This design was run with modified .lib files in place of the original ASAP7 PDK's. Gate delays, capacitances and power were changed (see the excerpt below), so these are not the results of the original ASAP7. The PDK's .lef, .gds and wire RC files are unchanged.

==> src/rtl/sevenseg_scan_ctrl.sv <==
// sevenseg_scan_ctrl: multiplexed N-digit seven-segment scanner with a double-buffered digit bank,
// inter-digit blanking gap and optional leading-zero blanking.
module sevenseg_scan_ctrl #(
  parameter int NUM_DIGITS   = 4,
  parameter int ON_CYCLES    = 50000,
  parameter int BLANK_CYCLES = 500,
  parameter int IDX_W        = 2
) (
  input  logic                    clk,
  input  logic                    rst_n,
  input  logic                    enable,
  input  logic                    lzb_en,
  input  logic                    load_valid,
  output logic                    load_ready,
  input  logic [4*NUM_DIGITS-1:0] load_data,
  output logic [3:0]              hex_digit,
  output logic [NUM_DIGITS-1:0]   digit_en_n,
  output logic [IDX_W-1:0]        scan_idx,
  output logic                    frame_done
);
  localparam int MAXC = ON_CYCLES > BLANK_CYCLES ? ON_CYCLES : BLANK_CYCLES;
  localparam int CW = $clog2(MAXC + 1);
  localparam logic [CW-1:0] ON_LAST = CW'(ON_CYCLES - 1);
  localparam logic [CW-1:0] BLANK_LAST = CW'(BLANK_CYCLES > 0 ? BLANK_CYCLES - 1 : 0);
  localparam logic [IDX_W-1:0] IDX_LAST = IDX_W'(NUM_DIGITS - 1);

  typedef enum logic [1:0] {IDLE, ON, BLANK} state_t;

  state_t                  state, state_n;
  logic [CW-1:0]           cnt, cnt_n;
  logic [IDX_W-1:0]        idx_n, idx_inc;
  logic [4*NUM_DIGITS-1:0] active, active_n, shadow;
  logic                    pending, accept, copy, wrap, blanked;

  always_comb begin
    idx_inc = scan_idx == IDX_LAST ? '0 : scan_idx + 1'b1;
    state_n = state;
    idx_n = scan_idx;
    cnt_n = cnt + 1'b1;
    wrap = 1'b0;
    if (!enable) begin
      state_n = IDLE;
      idx_n = '0;
      cnt_n = '0;
    end else if (state == IDLE) begin
      state_n = ON;
      cnt_n = '0;
    end else if (state == ON && cnt == ON_LAST) begin
      cnt_n = '0;
      if (BLANK_CYCLES > 0) state_n = BLANK;
      else begin
        idx_n = idx_inc;
        wrap = idx_inc == '0;
      end
    end else if (state == BLANK && cnt == BLANK_LAST) begin
      state_n = ON;
      cnt_n = '0;
      idx_n = idx_inc;
      wrap = idx_inc == '0;
    end
    accept = load_valid && load_ready;
    // shadow only reaches the active bank between frames so a frame never mixes values
    copy = pending && (state == IDLE || wrap);
    active_n = copy ? shadow : active;
    blanked = lzb_en && idx_n != '0 && (active_n >> (4 * idx_n)) == '0;
  end

  always_ff @(posedge clk or negedge rst_n) begin
    if (!rst_n) begin
      state <= IDLE;
      cnt <= '0;
      scan_idx <= '0;
      active <= '0;
      shadow <= '0;
      pending <= 1'b0;
      load_ready <= 1'b1;
      frame_done <= 1'b0;
      digit_en_n <= '1;
      hex_digit <= 4'h0;
    end else begin
      state <= state_n;
      cnt <= cnt_n;
      scan_idx <= idx_n;
      active <= active_n;
      shadow <= accept ? load_data : shadow;
      pending <= accept | (pending & ~copy);
      load_ready <= accept ? 1'b0 : (load_ready | ~pending);
      frame_done <= wrap;
      digit_en_n <= (state_n == ON && !blanked) ? ~(NUM_DIGITS'(1) << idx_n) : '1;
      hex_digit <= state_n == ON ? active_n[4*idx_n +: 4] : state_n == BLANK ? hex_digit : 4'h0;
    end
  end
endmodule

==> config.mk <==
export PLATFORM = asap7
export DESIGN_NAME = sevenseg_scan_ctrl
export DESIGN_NICKNAME = d
export VERILOG_FILES = /design/src/rtl/sevenseg_scan_ctrl.sv
export SDC_FILE = /design/constraint.sdc
export NUM_CORES = 1
export LEC_CHECK = 0
export BC_NLDM_LIB_FILES = /design/modified/asap7sc7p5t_AO_RVT_FF_nldm_211120.lib /design/modified/asap7sc7p5t_INVBUF_RVT_FF_nldm_220122.lib /design/modified/asap7sc7p5t_OA_RVT_FF_nldm_211120.lib /design/modified/asap7sc7p5t_SIMPLE_RVT_FF_nldm_211120.lib /design/modified/asap7sc7p5t_SEQ_RVT_FF_nldm_220123.lib
export BUFFER_PORTS_ARGS = -buffer_cell BUFx2_ASAP7_75t_R
export CORE_MARGIN = 1
export CORE_UTILIZATION = 60
export CORNER = BC
export CTS_BUF_LIST = BUFx8_ASAP7_75t_R
export DETAILED_ROUTE_END_ITERATION = 8
export PLACE_DENSITY_LB_ADDON = 0.05
export SLEW_MARGIN = 20
export SYNTH_ARGS = -nofsm -noshare
export SYNTH_HDL_FRONTEND = slang
export SYNTH_SLANG_ARGS = --single-unit
==> constraint.sdc <==
# times in ps, capacitances in fF
create_clock -name clk -period 600 [get_ports clk]
set_input_delay 60 -clock clk [delete_from_list [all_inputs] [get_ports clk]]
set_output_delay 60 -clock clk [all_outputs]
set_load 2 [all_outputs]
==> asap7_excerpts/config.mk <==
# From asap7/config.mk (excerpt)
# The design's config.mk overrides what is set with ?=.
export DONT_USE_CELLS          = *x1p*_ASAP7* *xp*_ASAP7*
export DONT_USE_CELLS          += SDF* ICG*
export MIN_ROUTING_LAYER       ?= M2
export MIN_CLK_ROUTING_LAYER   ?= M4
export MAX_ROUTING_LAYER       ?= M7
==> asap7_excerpts/tech.lef <==
# From asap7/lef/asap7_tech_1x_201209.lef (excerpt)
LAYER M2
  TYPE ROUTING ;
  DIRECTION HORIZONTAL ;
  WIDTH 0.018 ;
  PITCH 0.045 0.036 ;
END M2
LAYER M3
  TYPE ROUTING ;
  DIRECTION VERTICAL ;
  PITCH 0.036 ;
  WIDTH 0.018 ;
END M3
LAYER M4
  TYPE ROUTING ;
  DIRECTION HORIZONTAL ;
  PITCH 0.048 ;
  WIDTH 0.024 ;
END M4
LAYER M5
  TYPE ROUTING ;
  DIRECTION VERTICAL ;
  PITCH 0.048 ;
  WIDTH 0.024 ;
END M5
LAYER M6
  TYPE ROUTING ;
  DIRECTION HORIZONTAL ;
  PITCH 0.064 ;
  WIDTH 0.032 ;
END M6
LAYER M7
  TYPE ROUTING ;
  DIRECTION VERTICAL ;
  PITCH 0.064 ;
  WIDTH 0.032 ;
  TYPE ROUTING ;
  DIRECTION VERTICAL ;
END M7
# From asap7/lef/asap7sc7p5t_28_R_1x_220121a.lef (excerpt)
SITE asap7sc7p5t
  CLASS CORE ;
  SIZE 0.054 BY 0.270 ;
END asap7sc7p5t
==> asap7_excerpts/setRC.tcl <==
# From asap7/setRC.tcl (excerpt)
# Resistance in kohm and capacitance in fF, per um of wire. Final timing uses extracted values instead.
set_layer_rc -layer M2 -resistance 4.62311E-02 -capacitance 1.84542E-01
set_layer_rc -layer M3 -resistance 3.63251E-02 -capacitance 1.53955E-01
set_layer_rc -layer M4 -resistance 2.03083E-02 -capacitance 1.89434E-01
set_layer_rc -layer M5 -resistance 1.93005E-02 -capacitance 1.71593E-01
set_layer_rc -layer M6 -resistance 1.18619E-02 -capacitance 1.76146E-01
set_layer_rc -layer M7 -resistance 1.25311E-02 -capacitance 1.47030E-01
set_wire_rc -signal -resistance 3.23151E-02 -capacitance 1.73323E-01
set_wire_rc -clock -resistance 5.13971E-02 -capacitance 1.44549E-01
==> asap7_excerpts/modified/cells.lib <==
/* modified .lib: these are not the original PDK's values */
/* Excerpt of the modified library that the flow read. Cells: for some kinds of gate, the type with
   the most total area after synthesis of run 1. Some cells of the worst setup path after synthesis
   of run 1 are included. Some of that path's arcs have their delay table, with only the index
   points near the path's slews and loads. The other tables are samples, cut to their first index
   points. Units and nominal conditions, the same in each file, are given once. Other cells,
   attributes and tables are omitted. */
/* /design/modified/asap7sc7p5t_AO_RVT_FF_nldm_211120.lib (modified) */
library (asap7sc7p5t_AO_RVT_FF_nldm_211120) {
  delay_model : table_lookup;
  capacitive_load_unit (1,ff);
  leakage_power_unit : "1pW";
  time_unit : "1ps";
  voltage_unit : "1V";
  nom_voltage : 0.77;
  lu_table_template (delay_template_7x7_x1) {
    variable_1 : input_net_transition;
    variable_2 : total_output_net_capacitance;
  }
  power_lut_template (power_template_7x7_x1) {
    variable_1 : input_transition_time;
    variable_2 : total_output_net_capacitance;
  }
  cell (AO21x1_ASAP7_75t_R) {
    area : 0.08748;
    leakage_power () {
      value : 47.5688;
    }
    pin (Y) {
      direction : output;
      function : "(A1 * A2) + (B)";
      timing () {
        related_pin : "A1";
        timing_sense : positive_unate;
        timing_type : combinational;
        cell_rise (delay_template_7x7_x1) {
          index_1 ("5, 10, 20");
          index_2 ("0.72, 1.44, 2.88");
          values ( \
            "19.9349, 23.6125, 30.1996", \
            "21.3544, 25.0379, 31.6162", \
            "23.7045, 27.4554, 34.1038" \
          );
        }
      }
      internal_power () {
        related_pin : "B";
        when : "(!A1 * !A2)";
        rise_power (power_template_7x7_x1) {
          index_1 ("5, 10, 20");
          index_2 ("0.72, 1.44, 2.88");
          values ( \
            "0.200546, 0.209981, 0.218163", \
            "0.190917, 0.19868, 0.207149", \
            "0.185279, 0.192316, 0.20126" \
          );
        }
      }
    }
    pin (A1) {
      direction : input;
      capacitance : 0.527007;
    }
    pin (A2) {
      direction : input;
      capacitance : 0.539047;
    }
    pin (B) {
      direction : input;
      capacitance : 0.539294;
    }
  }
}
/* /design/modified/asap7sc7p5t_INVBUF_RVT_FF_nldm_220122.lib (modified) */
library (asap7sc7p5t_INVBUF_RVT_FF_nldm_211120) {
  lu_table_template (delay_template_7x7_x1) {
    variable_1 : input_net_transition;
    variable_2 : total_output_net_capacitance;
  }
  cell (BUFx2_ASAP7_75t_R) {
    area : 0.0729;
    leakage_power () {
      value : 46.0987;
    }
    pin (Y) {
      direction : output;
      function : "A";
      timing () {
        related_pin : "A";
        timing_sense : positive_unate;
        timing_type : combinational;
        cell_rise (delay_template_7x7_x1) {
          index_1 ("5, 10");
          index_2 ("1.44, 2.88");
          values ( \
            "14.2446, 16.8118", \
            "15.9563, 18.5169" \
          );
        }
      }
    }
    pin (A) {
      direction : input;
      capacitance : 0.478945;
    }
  }
  cell (INVx1_ASAP7_75t_R) {
    area : 0.04374;
    leakage_power () {
      value : 35.5517;
    }
    pin (Y) {
      direction : output;
      function : "!A";
      timing () {
        related_pin : "A";
        timing_sense : negative_unate;
        timing_type : combinational;
        cell_rise (delay_template_7x7_x1) {
          index_1 ("5, 10");
          index_2 ("0.72, 1.44, 2.88");
          values ( \
            "6.22915, 8.5977, 13.2357", \
            "8.00181, 10.6146, 15.2317" \
          );
        }
      }
    }
    pin (A) {
      direction : input;
      capacitance : 0.594833;
    }
  }
}
/* /design/modified/asap7sc7p5t_OA_RVT_FF_nldm_211120.lib (modified) */
library (asap7sc7p5t_OA_RVT_FF_nldm_211120) {
  lu_table_template (delay_template_7x7_x1) {
    variable_1 : input_net_transition;
    variable_2 : total_output_net_capacitance;
  }
  cell (OA21x2_ASAP7_75t_R) {
    area : 0.10206;
    leakage_power () {
      value : 126.681;
    }
    pin (Y) {
      direction : output;
      function : "(A1 * B) + (A2 * B)";
      timing () {
        related_pin : "A1";
        timing_sense : positive_unate;
        timing_type : combinational;
        cell_rise (delay_template_7x7_x1) {
          index_1 ("5, 10, 20");
          index_2 ("1.44, 2.88, 5.76");
          values ( \
            "20.6719, 24.0166, 29.7458", \
            "22.6035, 25.949, 31.6737", \
            "26.3069, 29.6179, 35.331" \
          );
        }
      }
    }
    pin (A1) {
      direction : input;
      capacitance : 0.636908;
    }
    pin (A2) {
      direction : input;
      capacitance : 0.667945;
    }
    pin (B) {
      direction : input;
      capacitance : 0.655411;
    }
  }
}
/* /design/modified/asap7sc7p5t_SIMPLE_RVT_FF_nldm_211120.lib (modified) */
library (asap7sc7p5t_SIMPLE_RVT_FF_nldm_250407) {
  lu_table_template (delay_template_7x7) {
    variable_1 : input_net_transition;
    variable_2 : total_output_net_capacitance;
  }
  power_lut_template (power_template_7x7) {
    variable_1 : input_transition_time;
    variable_2 : total_output_net_capacitance;
  }
  cell (AND2x4_ASAP7_75t_R) {
    area : 0.1458;
    pin (Y) {
      direction : output;
      function : "(A * B)";
      timing () {
        related_pin : "B";
        timing_sense : positive_unate;
        timing_type : combinational;
        cell_rise (delay_template_7x7) {
          index_1 ("20, 40");
          index_2 ("2.88, 5.76, 11.52");
          values ( \
            "16.6377, 18.944, 22.9131", \
            "19.7208, 22.0592, 26.0983" \
          );
        }
      }
    }
    pin (A) {
      direction : input;
      capacitance : 0.834935;
    }
    pin (B) {
      direction : input;
      capacitance : 0.804602;
    }
  }
  cell (AND3x1_ASAP7_75t_R) {
    area : 0.08748;
    cell_leakage_power : 63.1927;
    leakage_power () {
      value : 63.1927;
    }
    pin (Y) {
      direction : output;
      function : "(A * B * C)";
    }
    pin (A) {
      direction : input;
      capacitance : 0.483458;
    }
    pin (B) {
      direction : input;
      capacitance : 0.453211;
    }
    pin (C) {
      direction : input;
      capacitance : 0.477609;
    }
  }
  cell (NAND2x1_ASAP7_75t_R) {
    area : 0.08748;
    cell_leakage_power : 69.3717;
    leakage_power () {
      value : 69.3717;
    }
    pin (Y) {
      direction : output;
      function : "(!A) + (!B)";
      timing () {
        related_pin : "A";
        timing_sense : negative_unate;
        timing_type : combinational;
        cell_rise (delay_template_7x7) {
          index_1 ("5, 10, 20");
          index_2 ("0.72, 1.44, 2.88");
          values ( \
            "6.97945, 8.78148, 12.2844", \
            "8.45458, 10.2674, 13.7941", \
            "11.0649, 13.2218, 16.8876" \
          );
        }
      }
    }
    pin (A) {
      direction : input;
      capacitance : 1.03582;
    }
    pin (B) {
      direction : input;
      capacitance : 1.03733;
    }
  }
  cell (NOR2x1_ASAP7_75t_R) {
    area : 0.08748;
    cell_leakage_power : 50.4602;
    leakage_power () {
      value : 50.4602;
    }
    pin (Y) {
      direction : output;
      function : "(!A * !B)";
      timing () {
        related_pin : "A";
        timing_sense : negative_unate;
        timing_type : combinational;
        cell_rise (delay_template_7x7) {
          index_1 ("5, 10");
          index_2 ("0.72, 1.44, 2.88");
          values ( \
            "8.85511, 11.3205, 16.1425", \
            "10.4457, 12.9898, 17.8359" \
          );
        }
      }
      internal_power () {
        related_pin : "B";
        rise_power (power_template_7x7) {
          index_1 ("5, 10, 20");
          index_2 ("0.72, 1.44");
          values ( \
            "0.728471, 0.745306", \
            "0.709754, 0.723715", \
            "0.706446, 0.71353" \
          );
        }
      }
    }
    pin (A) {
      direction : input;
      capacitance : 1.02407;
    }
    pin (B) {
      direction : input;
      capacitance : 1.03794;
    }
  }
  cell (OR2x2_ASAP7_75t_R) {
    area : 0.08748;
    pin (Y) {
      direction : output;
      function : "(A) + (B)";
      timing () {
        related_pin : "B";
        timing_sense : positive_unate;
        timing_type : combinational;
        cell_fall (delay_template_7x7) {
          index_1 ("10, 20, 40");
          index_2 ("1.44, 2.88");
          values ( \
            "25.8649, 29.4443", \
            "30.2876, 33.8469", \
            "37.0195, 40.7086" \
          );
        }
      }
    }
    pin (A) {
      direction : input;
      capacitance : 0.539672;
    }
    pin (B) {
      direction : input;
      capacitance : 0.537719;
    }
  }
  cell (OR4x1_ASAP7_75t_R) {
    area : 0.10206;
    cell_leakage_power : 60.7782;
    leakage_power () {
      value : 60.7782;
    }
    pin (Y) {
      direction : output;
      function : "(A) + (B) + (C) + (D)";
    }
    pin (A) {
      direction : input;
      capacitance : 0.617514;
    }
    pin (B) {
      direction : input;
      capacitance : 0.576826;
    }
    pin (C) {
      direction : input;
      capacitance : 0.575594;
    }
    pin (D) {
      direction : input;
      capacitance : 0.592616;
    }
  }
  cell (TIEHIx1_ASAP7_75t_R) {
    area : 0.04374;
    cell_leakage_power : 0.977276;
    leakage_power () {
      value : 0.977276;
    }
    pin (H) {
      direction : output;
      function : "1";
    }
  }
  cell (XNOR2x1_ASAP7_75t_R) {
    area : 0.17496;
    pin (Y) {
      direction : output;
      function : "(A * B) + (!A * !B)";
      timing () {
        related_pin : "B";
        timing_sense : non_unate;
        timing_type : combinational;
        cell_rise (delay_template_7x7) {
          index_1 ("10, 20");
          index_2 ("0.72, 1.44, 2.88");
          values ( \
            "12.1765, 14.8764, 20.1501", \
            "14.6758, 17.8275, 23.4948" \
          );
        }
      }
    }
    pin (A) {
      direction : input;
      capacitance : 1.12642;
    }
    pin (B) {
      direction : input;
      capacitance : 1.13849;
    }
  }
  cell (XNOR2x2_ASAP7_75t_R) {
    area : 0.16038;
    cell_leakage_power : 118.861;
    leakage_power () {
      value : 118.861;
    }
    pin (Y) {
      direction : output;
      function : "(A * B) + (!A * !B)";
    }
    pin (A) {
      direction : input;
      capacitance : 0.725101;
    }
    pin (B) {
      direction : input;
      capacitance : 0.679608;
    }
  }
}
/* /design/modified/asap7sc7p5t_SEQ_RVT_FF_nldm_220123.lib (modified) */
library (asap7sc7p5t_SEQ_RVT_FF_nldm_220123) {
  lu_table_template (delay_template_7x7) {
    variable_1 : input_net_transition;
    variable_2 : total_output_net_capacitance;
  }
  power_lut_template (passive_power_template_7x1) {
    variable_1 : input_transition_time;
  }
  cell (DFFASRHQNx1_ASAP7_75t_R) {
    area : 0.37908;
    leakage_power () {
      value : 169.697;
    }
    pin (QN) {
      direction : output;
      function : "IQN";
      timing () {
        related_pin : "CLK";
        timing_sense : non_unate;
        timing_type : rising_edge;
        cell_fall (delay_template_7x7) {
          index_1 ("5, 10");
          index_2 ("1.44, 2.88, 5.76, 11.52");
          values ( \
            "60.2566, 69.6673, 84.021, 107.169", \
            "62.5471, 71.9588, 86.3081, 109.456" \
          );
        }
      }
    }
    pin (CLK) {
      direction : input;
      capacitance : 0.477994;
      internal_power () {
        when : "(!D * !RESETN * !SETN * !QN)";
        rise_power (passive_power_template_7x1) {
          index_1 ("5, 10, 20");
          values ( \
            "0.48837, 0.481304, 0.474459" \
          );
        }
      }
    }
    pin (D) {
      direction : input;
      capacitance : 0.592258;
    }
    pin (RESETN) {
      direction : input;
      capacitance : 0.762764;
    }
    pin (SETN) {
      direction : input;
      capacitance : 1.10624;
    }
    ff (IQN,IQNN) {
      clear : "!SETN";
      clocked_on : "CLK";
      next_state : "!D";
      preset : "!RESETN";
    }
  }
}
The following results are with the modified .lib, not the original.
## After elaboration in Yosys (flattened, before gate mapping)

Cells that the tools add are included.

- Register bits after elaboration: 63
- Input port bits: 21
- Output and inout port bits: 12
- Logic and storage cells: 64

- Add/sub/neg operators: 2
- Eq/ne operators: 8
- Shift operators: 3
- Multiplexer cells: 22
- Bitwise operators: 6
- Reductions and logical operators: 13

Operator list:

| kind | count |
|---|---|
| $mux 16 | 5 |
| $mux 2 | 9 |
| $add 16x1->16 const B | 1 |
| $eq 16x16->1 const B | 1 |
| $eq 16x9->1 const B | 1 |
| $logic_not 16->1 | 1 |
| $shiftx 16x5->4 | 1 |
| $shr 16x4->16 | 1 |
| $mux 4 | 3 |
| $logic_and 1x1->1 | 7 |
| $eq 2x2->1 const B | 3 |
| $mux 1 | 5 |
| $eq 2x1->1 const B | 2 |
| $logic_not 2->1 | 2 |
| $not 4->4 | 1 |
| $shl 1x2->4 const A | 1 |
| $add 2x1->2 const B | 1 |
| $ne 2x2->1 const B | 1 |
| $not 1->1 | 2 |
| $or 1x1->1 | 2 |
| $reduce_bool 2->1 | 1 |
| $and 1x1->1 | 1 |
| $logic_not 1->1 | 1 |
| $logic_or 1x1->1 | 1 |

## Logic depth before layout (Yosys ltp)

Gate-level depths: netlist of run 1.

- Depth after elaboration: 16
- Depth in mapped cells: 11
- Mapped depth without buffers: 10

## Worst setup path before layout of run 1

OpenSTA, ideal clock, no wires.

- Path type: register to register
- From: register cnt[1]
- To: register cnt[15]
- Library setup time: 21.6 ps
- Data arrival time: 403.6 ps
- Required time: 578.4 ps
- Setup slack: 174.8 ps
- Cell stages (with the launch flop): 10
- Period minus slack after synthesis: 425.2 ps
- Cell sequence: DFFASRHQNx1 OR4x2 OR4x1 OR3x1 OR3x1 OR2x2 OR3x1 OR2x2 XNOR2x1 AND2x4

- Word-level cells in the longest chain between the ends: 6
- Elaborated cells on any way between the ends: 9

RTL lines:

| element | RTL line | source |
|---|---|---|
| start, declared | 30 | `logic [CW-1:0] cnt, cnt_n;` |
| start signal, assigned | 82 | `cnt <= cnt_n;` |
| parallel branches: the longest is 3 deep, another holds $add 16x1->16 | n/a |  |
| $mux 16 * | 48 | `end else if (state == ON && cnt == ON_LAST) begin` |
| $mux 16 * | 45 | `end else if (state == IDLE) begin` |
| $mux 16 * | 41 | `if (!enable) begin` |
| net cnt_n[15] | 30 |  |

Mark *: on every way through the listed nets, which the timed path passes.
A chain may end at the register's enable or synchronous reset.

## Final worst setup path of run 1

- From: register cnt[0]
- To: register cnt[15]

The elaborated chain is that of the path after synthesis.

## Use of the excerpt's cells after synthesis of run 1

Cells by type:

| library cell | count | area of all instances (µm²) |
|---|---|---|
| DFFASRHQNx1 | 63 | 23.882 |
| AO21x1 | 26 | 2.274 |
| NOR2x1 | 26 | 2.274 |
| AND3x1 | 25 | 2.187 |
| NAND2x1 | 23 | 2.012 |
| OA21x2 | 19 | 1.939 |
| INVx1 | 40 | 1.750 |
| OR4x1 | 9 | 0.919 |
| OR2x2 | 10 | 0.875 |
| BUFx2 | 9 | 0.656 |
| XNOR2x2 | 3 | 0.481 |
| XNOR2x1 | 1 | 0.175 |
| AND2x4 | 1 | 0.146 |
| TIEHIx1 | 1 | 0.044 |
| other types (20) | 73 | 8.938 |
| all cells | 329 | 48.551 |

## Slew, load and delay along the worst setup path after synthesis of run 1

OpenSTA, ideal clock, no wires.

- Path type: register to register
- Launch clock arrival: 0.0 ps

Arc by arc:

| library cell | pins | transitions | input transition (ps) | load capacitance (fF) | arc delay (ps) | arrival at the output (ps) |
|---|---|---|---|---|---|---|
| DFFASRHQNx1 | CLK to QN | rise to fall | 0.0 | 3.42 | 70.1 | 70.1 |
| OR4x2 | C to Y | fall to fall | 43.8 | 4.00 | 62.8 | 132.8 |
| OR4x1 | D to Y | fall to fall | 28.0 | 2.63 | 51.9 | 184.7 |
| OR3x1 | C to Y | fall to fall | 29.2 | 2.78 | 44.0 | 228.7 |
| OR3x1 | C to Y | fall to fall | 28.0 | 2.63 | 43.1 | 271.8 |
| OR2x2 | B to Y | fall to fall | 27.0 | 2.09 | 34.3 | 306.0 |
| OR3x1 | C to Y | fall to fall | 15.3 | 2.02 | 37.7 | 343.7 |
| OR2x2 | B to Y | fall to fall | 22.9 | 1.58 | 31.6 | 375.3 |
| XNOR2x1 | B to Y | fall to rise | 13.5 | 0.80 | 13.4 | 388.7 |
| AND2x4 | B to Y | rise to rise | 20.4 | 0.59 | 14.9 | 403.6 |

- Data arrival time: 403.6 ps
- Required time: 578.4 ps
- Setup slack: 174.8 ps

The following results are with the modified .lib, not the original.
==> flow_results.org, run 1 <==
** Critical path
- At the worst endpoint, the arrival time is between 400 and 500 ps.
- Highest fanout seen on the critical path :: 6
- Setup slack on the worst reg-to-reg path comes out at 150 ps.
- Worst r2r src :: cnt[0]
- The number of cells on the worst reg-to-reg path is 9.
- The worst setup path is captured at a flip-flop.
- For the worst setup path, the data required time is just over 600 ps.
- Endpoint of the most critical register-to-register path :: cnt[15]
- STA classifies the critical path startpoint as a flip-flop.
- Critical path class :: reg2reg

** Synthesis
- For this run, asynchronously set or reset flops after synthesis account for 100%.
- Yosys Warn Count :: 1
- Flops & latches, synth :: 63
- The synthesized design spends more area on one cell type than any other, namely DFFASRHQNx1_ASAP7_75t_R.
- Top post-synthesis cells by count :: DFFASRHQNx1_ASAP7_75t_R (63), INVx1_ASAP7_75t_R (40), AO21x1_ASAP7_75t_R (26), NOR2x1_ASAP7_75t_R (26), AND3x1_ASAP7_75t_R (25)
- The most common cell in the synthesized netlist is DFFASRHQNx1_ASAP7_75t_R.
- In the post-synthesis netlist, the biggest area contributors are DFFASRHQNx1_ASAP7_75t_R (49%), AO21x1_ASAP7_75t_R (4.7%), NOR2x1_ASAP7_75t_R (4.7%).
- Distinct cell type count of the synthesized netlist :: 34
- In the synthesized netlist the dominant register cell turns out to be DFFASRHQNx1_ASAP7_75t_R.
- The top cell type by area accounts for 49.2% of the synthesized area.
- In this run the cell area of the synthesized design comes to 48.6 µm².
- Cells after Synth :: 329
- Mean Syn Cell Area :: ~0.15 µm²
- Of the synthesized area, sequential elements account for 49.2%.

** Routing
- Final WL :: 833 µm
- After detailed routing, the average wire length per cell comes to about 1.7 µm.
- Drt via density :: about 6.9
- Iteration-0 DRC count of the detailed router :: 81
- Number of remaining DRC errors :: 0
- The count of nets left with antenna violations once routing finished came out at 0.
- Detailed-route via count :: around 3400
- Number of iterations in the first detailed-routing pass :: 4

** Placed design
- Final GP Congestion :: 0.597
- Detailed-placement wirelength estimate :: 622 µm
- Port bufs :: 32

** Global routing
- Overall overflow remaining after global route :: 0
- Entering global routing, the biggest net connects 64 pins.
- Wire length of the first global-routing pass :: 1.40 mm
- Across every metal layer, demand over resource in global routing totals under 10%.
- The via count of the first global-routing pass came to 3016.

** Min path
- Worst Hold Path Cells :: 2
- Hold worst-path end :: shadow[15]
- In this run the most critical hold path is launched from load_data[15].
- Type of the tightest min-delay check :: in2reg

** CTS
- Clock Path Buffers :: 2
- Gates resized during post-CTS repair numbered 0.
- Num CTS Buffers :: 9
- Worst-path clk slew :: between 10 and 15 ps
- The later pin in the worst-skew pair is clocked with a latency of 43 ps.
- Clk root buf :: BUFx8_ASAP7_75t_R
- CTS saw 63 sinks.
- Clock tree from TritonCTS :: built
- Number of setup buffers added after CTS :: 0
- In this run the number of H-tree levels came out at 3.
- For this design, the CTS-stage hold fixing added 0 buffers.

** Timing
- The number of max-slew violations in the final report is 0.
- Minimum clock period :: 450 ps
- Final Skew :: approximately 2.1 ps
- Measured slew at the worst slew-check pin :: roughly 180 ps
- Headroom to the max-slew limit came out at a little under half.
- The count of endpoints failing hold in the final timing report was 0.
- Part of the cycle the worst path needs :: between 70% and 80%
- Setup repair after global routing left no endpoint under its margin.
- Number of setup violations in the final report :: 0
- Derived from the worst setup path, the maximum achievable clock frequency is 2220 MHz.
- On the final layout, the worst hold slack is 31.2 ps.
- For the final routed database, the setup TNS stands at 0 ps.

** Power and ir drop
- Leakage power :: 23.4 nW
- In this run the power density over the cells is 11800 nW/µm².
- VDD sags by at most 3.01 mV.

** Run
- Max-cap violations in this run came to 0.

** Layout
- Relative to the synthesized area, the layout overhead comes to 16.9%.
- Layout cell share with drive strength beyond 1 :: 26.9%
- 0 antenna diodes ended up in the layout.
- After the last flow step, the layout net total stands at roughly 440.

** Die
- Height of the chip :: about 11 µm
- Initial core utilization :: 60.8%
- In this run the horizontal extent of the chip is 11.0 µm.
- IO Count :: 33
- The die covers 121 µm².
- Core box area :: ~80 µm²
- FP Rows :: 33

** Run status
- The flow ran to the end, and the final reports show no timing, DRC or antenna violations.
[metrics by stage]
step	worst slack [ps]	power (mW)	std cells	util, %	area (µm²)
after global placement	161	0.484	477	68.2	54.5
after floorplan	175	0.460	391	-	51.3
after global routing	139	0.687	493	71.1	56.8
after CTS	153	0.670	493	71.1	56.8
after detailed placement	156	0.485	477	68.2	54.5
final	150	0.670	493	71.1	56.8
[cell type report]
class	instances	area (µm²)
sequential	63	23.9
fill	428	23.1
clock inverter	6	0.539
clock buffer	10	1.75
tap	66	1.92
multi-input combinational	212	21.8
tie	63	2.76
timing repair buffer	33	2.42
inverter	40	1.75
[power breakdown]
group          leakage (nW)  total (mW)  internal, mW  switching, mW
logic                  15.8       0.174        0.0989         0.0749
clock network          1.25       0.188         0.125         0.0625
registers              6.33       0.309         0.284         0.0246
total                  23.4       0.670         0.508          0.162
[registers in the layout, summed over array words and instances, names as in the netlist]
name and cells:
active 16, cnt 16, shadow 16, digit_en_n 4
hex_digit 4, scan_idx 2, state 2, frame_done 1
load_ready 1, pending 1
[layout by cell type, fill, tap and decap left out, drive strengths merged]
master / instances
AND2: 18
AND3: 25
AND4: 5
AND5: 6
AO21: 26
AO211: 2
AO31: 3
AO32: 1
AOI21: 3
AOI22: 1
BUF: 43
DFFASRHQN: 63
INV: 46
NAND2: 23
NAND3: 1
NOR2: 26
OA21: 19
OA211: 2
OA221: 3
OA33: 3
OAI21: 3
OAI22: 4
OR2: 10
OR3: 9
OR4: 11
OR5: 3
TIEHI: 63
XNOR2: 4
XOR2: 1
[cell families (layout without fill, tap and decap cells)]
family	count (synthesis)	after routing	share of synthesized area, %
AO/OA/AOI/OAI	70	70	17.1
XOR/XNOR	5	5	1.68
buffers and inverters	53	89	5.92
flip-flops	63	63	49.2
other	1	63	0.0901
AND/OR/NAND/NOR	137	137	26.0
[routing by layer]
layer / GRT usage [%] / wire (µm)
M7: 0 / 0
M6: 0 / 0
M5: 2.92 / 23
M4: 2.94 / 101
M3: 15.2 / 363
M2: 23.2 / 344
[how the worst max path moves through the flow]
stage / from / cells after the start / slack [ps] / end
5_1_grt: cnt[5] / 9 / 139 / digit_en_n[3]
2_1_floorplan: cnt[1] / 9 / 175 / cnt[15]
6_report: cnt[0] / 9 / 150 / cnt[15]
4_1_cts: cnt[0] / 9 / 153 / cnt[15]
3_3_place_gp: cnt[0] / 9 / 161 / cnt[15]
3_5_place_dp: cnt[0] / 9 / 156 / cnt[15]
[worst max-delay path, stage by stage, from the launching register on]
cell and delay, ps:
DFFASRHQNx1_ASAP7_75t_R 81, OR4x2_ASAP7_75t_R 65, OR4x1_ASAP7_75t_R 54, OR3x1_ASAP7_75t_R 46, OR3x1_ASAP7_75t_R 45, OR2x2_ASAP7_75t_R 36
OR3x1_ASAP7_75t_R 39, OR2x2_ASAP7_75t_R 33, XNOR2x1_ASAP7_75t_R 14, AND2x4_ASAP7_75t_R 15
(Power assumes the default switching activity.)
==> run 2: changes to the inputs <==
--- a/config.mk
+++ b/config.mk
@@ -5,10 +5,11 @@
 export SDC_FILE = /design/constraint.sdc
 export NUM_CORES = 1
 export LEC_CHECK = 0
+export ABC_AREA = 1
 export BC_NLDM_LIB_FILES = /design/modified/asap7sc7p5t_AO_RVT_FF_nldm_211120.lib /design/modified/asap7sc7p5t_INVBUF_RVT_FF_nldm_220122.lib /design/modified/asap7sc7p5t_OA_RVT_FF_nldm_211120.lib /design/modified/asap7sc7p5t_SIMPLE_RVT_FF_nldm_211120.lib /design/modified/asap7sc7p5t_SEQ_RVT_FF_nldm_220123.lib
 export BUFFER_PORTS_ARGS = -buffer_cell BUFx2_ASAP7_75t_R
 export CORE_MARGIN = 1
-export CORE_UTILIZATION = 60
+export CORE_UTILIZATION = 56
 export CORNER = BC
 export CTS_BUF_LIST = BUFx8_ASAP7_75t_R
 export DETAILED_ROUTE_END_ITERATION = 8
==> constraint.sdc (replaced) <==
# times in ps, capacitances in fF
create_clock -name clk -period 360 [get_ports clk]
set_input_delay 36 -clock clk [delete_from_list [all_inputs] [get_ports clk]]
set_output_delay 36 -clock clk [all_outputs]
set_load 2 [all_outputs]
The following results are with the modified .lib, not the original.
==> flow_results.org, run 2 <==
** Die
- Core box area :: 91.9 µm² (was 79.9 µm²)
- The height of the die was 11.8 µm (was 11.0 µm).
- FP Rows :: 35 (was 33)
- Die boundary width :: 11.8 µm (was 11.0 µm)
- Initial core utilization :: 58.0% (was 60.8%)
- Die Footprint :: 138 µm² (was 121 µm²)
- IO Count :: 33 (unchanged)

** Synthesis
- The synthesized netlist cell count is 388 (was 329).
- The leading cell type by number of instances after synthesis is NAND2x1_ASAP7_75t_R (was DFFASRHQNx1_ASAP7_75t_R).
- The total standard cell area after synthesis came to 53.3 µm² (was 48.6 µm²).
- Mean Syn Cell Area :: 0.137 µm² (was 0.148 µm²)
- The proportion of synthesized chip area in sequential cells is 44.8% (was 49.2%).
- Most used flip-flop cell after synthesis :: DFFASRHQNx1_ASAP7_75t_R (unchanged)
- The share of the synthesized area in the top cell type came to 44.8% (was 49.2%).
- Dominant cells by area after synthesis :: DFFASRHQNx1_ASAP7_75t_R (45%), NAND2x1_ASAP7_75t_R (16%), NAND3x1_ASAP7_75t_R (11%) (was DFFASRHQNx1_ASAP7_75t_R (49%), AO21x1_ASAP7_75t_R (4.7%), NOR2x1_ASAP7_75t_R (4.7%))
- The count of unique library cells instantiated by Yosys came to 23 (was 34).
- The synthesized flop and latch total is 63 (unchanged).
- The warning count from the yosys run is 1 (unchanged).
- Cell taking the most area after synthesis :: DFFASRHQNx1_ASAP7_75t_R (unchanged)
- Proportion of register bits with asynchronous set or reset after synthesis :: 100% (unchanged)
- Top post-synthesis cells by count :: NAND2x1_ASAP7_75t_R (96), DFFASRHQNx1_ASAP7_75t_R (63), INVx1_ASAP7_75t_R (63) (was DFFASRHQNx1_ASAP7_75t_R (63), INVx1_ASAP7_75t_R (40), AO21x1_ASAP7_75t_R (26), NOR2x1_ASAP7_75t_R (26), AND3x1_ASAP7_75t_R (25))

** Layout
- Largest regs: active x16, cnt x16, shadow x16 (unchanged).
- Sequential cell area in the final layout :: 23.9 µm² (unchanged)
- Most common cell after layout, fill and taps aside :: NAND2x1_ASAP7_75t_R
- Commonest non-fill, non-tap cells in the layout: NAND2x1_ASAP7_75t_R (96), INVx1_ASAP7_75t_R (63), DFFASRHQNx1_ASAP7_75t_R (63), TIEHIx1_ASAP7_75t_R (63), AND3x1_ASAP7_75t_R (41) (was DFFASRHQNx1_ASAP7_75t_R (63), TIEHIx1_ASAP7_75t_R (63), INVx1_ASAP7_75t_R (40)).
- Final Core Density :: 67.7% (was 71.1%)
- The number of filler cells placed in the layout was 542 (was 428).
- The number of nets at the end of the flow came to 510 (was 443).
- The final antenna diode count was 0 (unchanged).
- Area growth syn-to-layout :: 16.7% (was 16.9%)
- The area of the multi-input gates came to 25.1 µm² (was 21.8 µm²).
- Layout cell share with drive strength beyond 1 :: 20.2% (was 26.9%)

** Timing
- The worst slew margin relative to its limit is 49.0% (was 45.0%).
- Final worst hold slack :: -0.357 ps (was 31.2 ps)
- The number of endpoints failing setup at the final stage came to 0 (unchanged).
- Max Transition Viols Final :: 0 (unchanged)
- The count of endpoints failing hold in the final timing report came to 2 (was 0).
- Part of the cycle the worst path needs :: 95.0% (was 75.0%)
- The minimum clock period is 342 ps (was 450 ps).
- The sum of negative setup slack is 0 ps (unchanged).
- Measured slew at the worst slew-check pin :: 163 ps (was 176 ps)
- Unrepaired setup endpoints after global routing :: false (unchanged)
- The final worst slack was 18.1 ps (was 150 ps).
- Final Skew :: 2.39 ps (was 2.15 ps)
- Maximum achievable frequency :: 2920 MHz (was 2220 MHz)

** Routing
- The per-cell routed wire length is 1.57 µm (was 1.69 µm).
- The antenna violation net count after detailed routing is 0 (unchanged).
- The total vias in the final route was 3378 (was 3385).
- Iteration-0 DRC count of the detailed router :: 97 (was 81)
- Drt via density :: 5.99 (was 6.87)
- The total wire length after detailed routing was 883 µm (was 833 µm).
- The length of the first detailed-routing pass in iterations was 3 (was 4).
- Number of remaining DRC errors :: 0 (unchanged)

** CTS
- The clock slew seen by the registers of the worst setup and hold paths came to 13 ps (about the same).
- The post-CTS resize count came to 0 (unchanged).
- Number of hold-repair buffers added at the cts stage :: 0 (unchanged)
- The worst-case clock buffer depth was 2 (unchanged).
- Number of setup buffers added after CTS :: 0 (unchanged)
- Num CTS Buffers :: 9 (unchanged)
- Clock tree from TritonCTS :: built (unchanged)
- Count of H-tree levels built during CTS :: 3 (unchanged)
- Clock network latency to the later pin of the worst-skew pair :: 43 ps (about the same)
- Clk root buf :: BUFx8_ASAP7_75t_R (unchanged)
- Total clock sinks :: 63 (unchanged)

** Power and ir drop
- The switching power was 303 µW (was 162 µW).
- IR Drop Worst-Case VDD :: 5.15 mV (was 3.01 mV)
- The post-route total power is 1.09 mW (was 670 µW).
- Leakage power :: 27.9 nW (was 23.4 nW)
- The power per unit of standard cell area was 17600 nW/µm² (was 11800 nW/µm²).
- The net switching fraction of the power is 27.7% (was 24.2%).
- Power share of the sequential group :: 45.5% (was 46.1%)
- Power Internal :: 790 µW (was 508 µW)
- Part of the power in the clock network :: 27.8% (was 28.0%)
- Part of the total power dissipated in combinational logic :: 26.7% (was 25.9%)

** Run
- Max cap viols :: 0 (unchanged)

** Critical path
- Critical path class :: reg2reg (unchanged)
- Critical path origin :: cnt[0] (unchanged)
- The maximum fanout along the worst path was 19 (was 6).
- The capturing instance or port of the critical path is digit_en_n[2] (was cnt[15]).
- Worst Setup Start Kind :: flip-flop (unchanged)
- The data required time at the worst endpoint came to 381 ps (was 624 ps).
- Internal reg-to-reg setup slack :: 18 ps (was 150 ps)
- The endpoint type of the worst setup path is a flip-flop (unchanged).
- Data arrival time of the critical path :: 363 ps (was 474 ps)
- Worst Reg2Reg Path Length in Cells :: 16 (was 9)
- Endpoint of the most critical register-to-register path :: digit_en_n[2] (was cnt[15])
- Worst r2r src :: cnt[0] (unchanged)
- Critical path, cell by cell: NOR2x2 > NAND3x1 > NOR2x2 > NAND3x1 > NAND2x2 > NAND2x2 > INVx3 > NAND2x1 > NAND2x1 > NAND2x1 > NAND2x1 > NOR2x1 > NAND2x1 > NOR2x1 > NAND2x2 > NAND3x1 (was OR4x2 > OR4x1 > OR3x1 > OR3x1 > OR2x2 > OR3x1 > OR2x2 > XNOR2x1 > AND2x4).
- Most frequent cell on the critical path :: NAND2x1_ASAP7_75t_R (was OR3x1_ASAP7_75t_R)
- Critical-path cell with the highest stage delay :: DFFASRHQNx1_ASAP7_75t_R (unchanged)
- Stage delay of the slowest cell on the critical path :: 80 ps (was 81 ps)

** Min path
- The worst min-delay path class was in2async (was in2reg).

** Placed design
- The pre-CTS worst setup slack came to 21.9 ps (was 156 ps).
- The last weighted congestion value of the routability-driven placer is 0.561 (was 0.597).
- Detailed-placement wirelength estimate :: 683 µm (was 622 µm)
- The count of buffers inserted at the top-level ports was 32 (unchanged).

** Global routing
- Fraction of M4 tracks used by global routing :: 3.13% (was 2.94%)
- The M2 track demand over resource in global routing is 22.0% (was 23.2%).
- The global-route usage over all layers is 8.56% (was 8.88%).
- The via count of the first global-routing pass came to 3235 (was 3016).
- Overall overflow remaining after global route :: 0 (unchanged)
- The largest net degree at the start of global routing was 37 (was 64).
- The wire length of the first global-routing pass came to 1.52 mm (was 1.40 mm).
- Layer with the highest usage after global routing :: M2 (unchanged)
- M3 Resource Use GR :: 15.4% (was 15.2%)

** Run status
- Outcome :: finished, violations left (was completed)
- The final reports fail on hold timing.
-- run 2: worst min path at each step --
stage / to / slack, ps / cells past startpoint
global placement: shadow[7] / 50 / 1
CTS: shadow[7] / 3 / 1
floorplan: digit_en_n[0] / -2 / 0
finish: shadow[5] / -0.4 / 1
global route: shadow[6] / 5 / 1
detailed placement: shadow[7] / 51 / 1
-- run 2: through the flow --
step	cell area (µm²)	cells
6_report	62.1	564
5_1_grt	62.1	564
4_1_cts	62.1	564
3_5_place_dp	59.9	548
3_3_place_gp	59.9	548
2_1_floorplan	56.0	450
-- run 2: cell families after synthesis --
group	after synthesis	share of synthesized area [%]
simple gates	214	41.9
buf+inv	82	7.94
flops	63	44.8
compound gates	28	5.28
other cells	1	0.0821
-- run 2: worst max-delay path: cells and delay by family (launching register included) --
kind                   cells  cell delay, ps
AND/OR/NAND/NOR           15             212
buffers and inverters      1              19
flip-flops                 1              80
-- run 2: routing by layer --
layer	wire (µm)	part of all wire (%)	up-vias
M7	0	0	-
M6	0	0	0
M5	14	1.6	0
M4	93	11	15
M3	400	45	171
M2	373	42	1848
M1	-	-	1344
-- run 2: cell type report --
cell class              count  area share (%)
clock buffers              10            2.82
clock inverters             6           0.727
inverters                  72            5.30
multi-input cells         242            40.4
flip-flops and latches     63            38.4
well taps                  70            3.28
tie cells                  63            4.43
repair buffers             38            4.60
-- run 2: power groups by stage --
stage                     sequential (mW)  combinational (mW)  clock (mW)
after floorplan                     0.499               0.258           0
after global placement              0.504               0.290           0
after detailed placement            0.504               0.291           0
after CTS                           0.497               0.292       0.307
after global routing                0.500               0.307       0.317
final                               0.497               0.291       0.304
==> run 3: changes to the inputs <==
--- a/config.mk
+++ b/config.mk
@@ -13,7 +13,8 @@
 export CORNER = BC
 export CTS_BUF_LIST = BUFx8_ASAP7_75t_R
 export DETAILED_ROUTE_END_ITERATION = 8
-export PLACE_DENSITY_LB_ADDON = 0.05
+export GPL_ROUTABILITY_DRIVEN = 0
+export PLACE_DENSITY = 0.8
 export SLEW_MARGIN = 20
 export SYNTH_ARGS = -nofsm -noshare
 export SYNTH_HDL_FRONTEND = slang
The following results are with the modified .lib, not the original.
==> flow_results.org, run 3 (synthesis gave the netlist of run 2 again) <==
** Global routing
- Number of global-route vias before repair :: 3224 (was 3235)
- The largest net degree at the start of global routing is 34 (was 37).
- Combined global-route utilization of all metal layers :: 8.42% (was 8.56%)
- Wire length of the first global-routing pass :: 1.50 mm (was 1.52 mm)
- Overall overflow remaining after global route :: 0 (unchanged)

** Critical path
- The startpoint type of the worst setup path is a flip-flop (unchanged).
- The cell depth of the worst flop-to-flop path is 16 (unchanged).
- Highest fanout seen on the critical path :: 19 (unchanged)
- Required time at the endpoint of the critical path :: 381 ps (about the same)
- The data arrival time of the critical path came to 362 ps (was 363 ps).
- Crit end category :: flip-flop (unchanged)
- Critical path class :: reg2reg (unchanged)

** Power and ir drop
- The power per unit of standard cell area was 17700 nW/µm² (was 17600 nW/µm²).
- IR Drop Worst-Case VDD :: 5.17 mV (was 5.15 mV)
- The post-route total power is 1.10 mW (was 1.09 mW).
- Leakage power :: 28.0 nW (was 27.9 nW)

** Layout
- Largest regs :: active x16, cnt x16, shadow x16 (unchanged)
- The layout-stage area growth over the synthesis result was 17.0% (was 16.7%).
- The number of nets at the end of the flow is 511 (was 510).
- Commonest non-fill, non-tap cells in the layout :: NAND2x1_ASAP7_75t_R (96), INVx1_ASAP7_75t_R (63), DFFASRHQNx1_ASAP7_75t_R (63), TIEHIx1_ASAP7_75t_R (63), AND3x1_ASAP7_75t_R (41) (unchanged)
- Layout cell share with drive strength beyond 1 :: 20.4% (was 20.2%)
- Sequential cell area in the final layout :: 23.9 µm² (unchanged)
- The final antenna diode count is 0 (unchanged).
- The most frequent standard cell in the layout excluding fill and tap cells is NAND2x1_ASAP7_75t_R (unchanged).
- Multi-input logic area :: 25.1 µm² (unchanged)
- Number of fillers in the final layout :: 478 (was 542)

** CTS
- The TritonCTS clock tree is built (unchanged).
- The worst-case clock buffer depth came to 2 (unchanged).
- The post-CTS resize count is 0 (unchanged).
- The total CTS buffers came to 9 (unchanged).
- Total clock sinks :: 63 (unchanged)
- Clk root buf :: BUFx8_ASAP7_75t_R (unchanged)
- The clock network latency to the later pin of the worst-skew pair came to 44 ps (was 43 ps).
- The number of H-tree levels was 3 (unchanged).
- Worst-path clk slew :: 15 ps (was 13 ps)

** Timing
- Max Transition Viols Final :: 0 (unchanged)
- Unrepaired setup endpoints after global routing: false (unchanged).
- The count of endpoints failing hold in the final timing report was 0 (was 2).
- The maximum operating frequency was 2940 MHz (was 2920 MHz).
- Worst slew margin relative to its limit :: 49.7% (was 49.0%)
- The minimum clock period came to 341 ps (was 342 ps).
- The share of the clock period used by the worst path came to 94.6% (was 95.0%).
- Measured slew at the worst slew-check pin :: 161 ps (was 163 ps)
- The number of endpoints failing setup at the final stage is 0 (unchanged).
- Final Skew :: 3.33 ps (was 2.39 ps)
- The sum of negative setup slack was 0 ps (unchanged).

** Run
- Max cap viols :: 0 (unchanged)

** Die
- The overall die width was 11.8 µm (unchanged).
- IO Count :: 33 (unchanged)
- Initial core utilization :: 58.0% (unchanged)
- The total die area is 138 µm² (unchanged).
- The number of rows created at floorplan was 35 (unchanged).
- Height of the chip :: 11.8 µm (unchanged)
- The placeable core area was 91.9 µm² (unchanged).

** Routing
- Iteration-0 DRC count of the detailed router :: 73 (was 97)
- Detailed-route via count :: 3404 (was 3378)
- Drt via density :: 6.02 (was 5.99)
- Final WL :: 878 µm (was 883 µm)
- Number of remaining DRC errors :: 0 (unchanged)
- Average detailed-routed wire length per instance :: 1.55 µm (was 1.57 µm)
- Number of iterations in the first detailed-routing pass :: 4 (was 3)
- Wire length on M4 :: 89 µm (was 93 µm)
- Number of nets with antenna violations after routing :: 0 (unchanged)
- The M2 wire length came to 343 µm (was 373 µm).
- Routed length on M3 :: 424 µm (was 400 µm)

** Run status
- Outcome: completed (was finished, violations left).

** Placed design
- The count of buffers inserted at the top-level ports was 32 (unchanged).
- Detailed-placement wirelength estimate :: 666 µm (was 683 µm)

** Min path
- Type of the tightest min-delay check :: in2reg (was in2async)
- Counting instances, the worst hold path has a depth of 2.
run 3: changes by cell type in the layout (fill, tap and decap cells not counted), sizes merged:
| cell | change |
|---|---|
| BUF | +1 |
run 3: worst max-delay path, stage by stage (launching register included):
cell and delay, ps:
DFFASRHQNx1_ASAP7_75t_R 80, NOR2x2_ASAP7_75t_R 26, NAND3x1_ASAP7_75t_R 20, NOR2x2_ASAP7_75t_R 18, NAND3x1_ASAP7_75t_R 16, NAND2x2_ASAP7_75t_R 9, NAND2x2_ASAP7_75t_R 32, INVx3_ASAP7_75t_R 19
NAND2x1_ASAP7_75t_R 12, NAND2x1_ASAP7_75t_R 8, NAND2x1_ASAP7_75t_R 10, NAND2x1_ASAP7_75t_R 7, NOR2x1_ASAP7_75t_R 13, NAND2x1_ASAP7_75t_R 8, NOR2x1_ASAP7_75t_R 15, NAND2x2_ASAP7_75t_R 11
NAND3x1_ASAP7_75t_R 9
run 3: path summary, 6_finish.rpt:
| kind | startpoint | end | slack (ps) |
|---|---|---|---|
| worst min register to register | active[6] | active[6] | 62 |
| worst min-delay path | load_data[11] | shadow[11] | 5 |
| worst max-delay path | cnt[0] | digit_en_n[2] | 19 |
| worst max register to register | cnt[0] | digit_en_n[2] | 19 |
| min in group asynchronous | rst_n | active[4] | 10 |
| max in group asynchronous | rst_n | shadow[10] | 259 |
run 3: where the power goes:
| part | total, mW | internal [mW] | switching [mW] |
|---|---|---|---|
| logic | 0.292 | 0.129 | 0.163 |
| registers | 0.496 | 0.456 | 0.0401 |
| clock network | 0.313 | 0.209 | 0.105 |
| total | 1.10 | 0.794 | 0.308 |
run 3: layout make-up:
class / count / area share, %
Tap cell: 70 / 3.28
Inverter: 72 / 5.29
Tie cell: 63 / 4.42
Clock buffer: 10 / 2.81
Timing Repair Buffer: 39 / 4.70
Multi-Input combinational cell: 242 / 40.3
Clock inverter: 6 / 0.866
Sequential cell: 63 / 38.3
run 3: per-stage QoR:
| stage | utilization [%] | setup slack [ps] | cells | area (µm²) | hold slack (ps) |
|---|---|---|---|---|---|
| 2_1_floorplan | - | 32.8 | 450 | 56.0 | -2.43 |
| 3_3_place_gp | 65.3 | 28.7 | 548 | 59.9 | 46.0 |
| 3_5_place_dp | 65.3 | 23.3 | 548 | 59.9 | 46.4 |
| 4_1_cts | 67.8 | 20.5 | 565 | 62.3 | 5.12 |
| 5_1_grt | 67.8 | 5.80 | 565 | 62.3 | 3.31 |
| 6_report | 67.8 | 19.3 | 565 | 62.3 | 5.17 |
run 3: what timing repair did:
| item | 4_1_cts | 5_1_grt |
|---|---|---|
| hold endpoints to repair | 5 | 0 |
| setup buffers | 0 | 0 |
| hold buffers | 1 | 0 |
run 3: metal layers:
| layer | part of all wire [%] | track usage [%] | vias to the layer above |
|---|---|---|---|
| M2 | 39 | 20.4 | 1849 |
| M4 | 10 | 2.28 | 23 |
| M3 | 48 | 16.4 | 186 |
| M6 | 0 | 0 | 0 |
| M5 | 2.3 | 2.42 | 0 |
| M1 | - | - | 1346 |
| M7 | 0 | 0 | - |
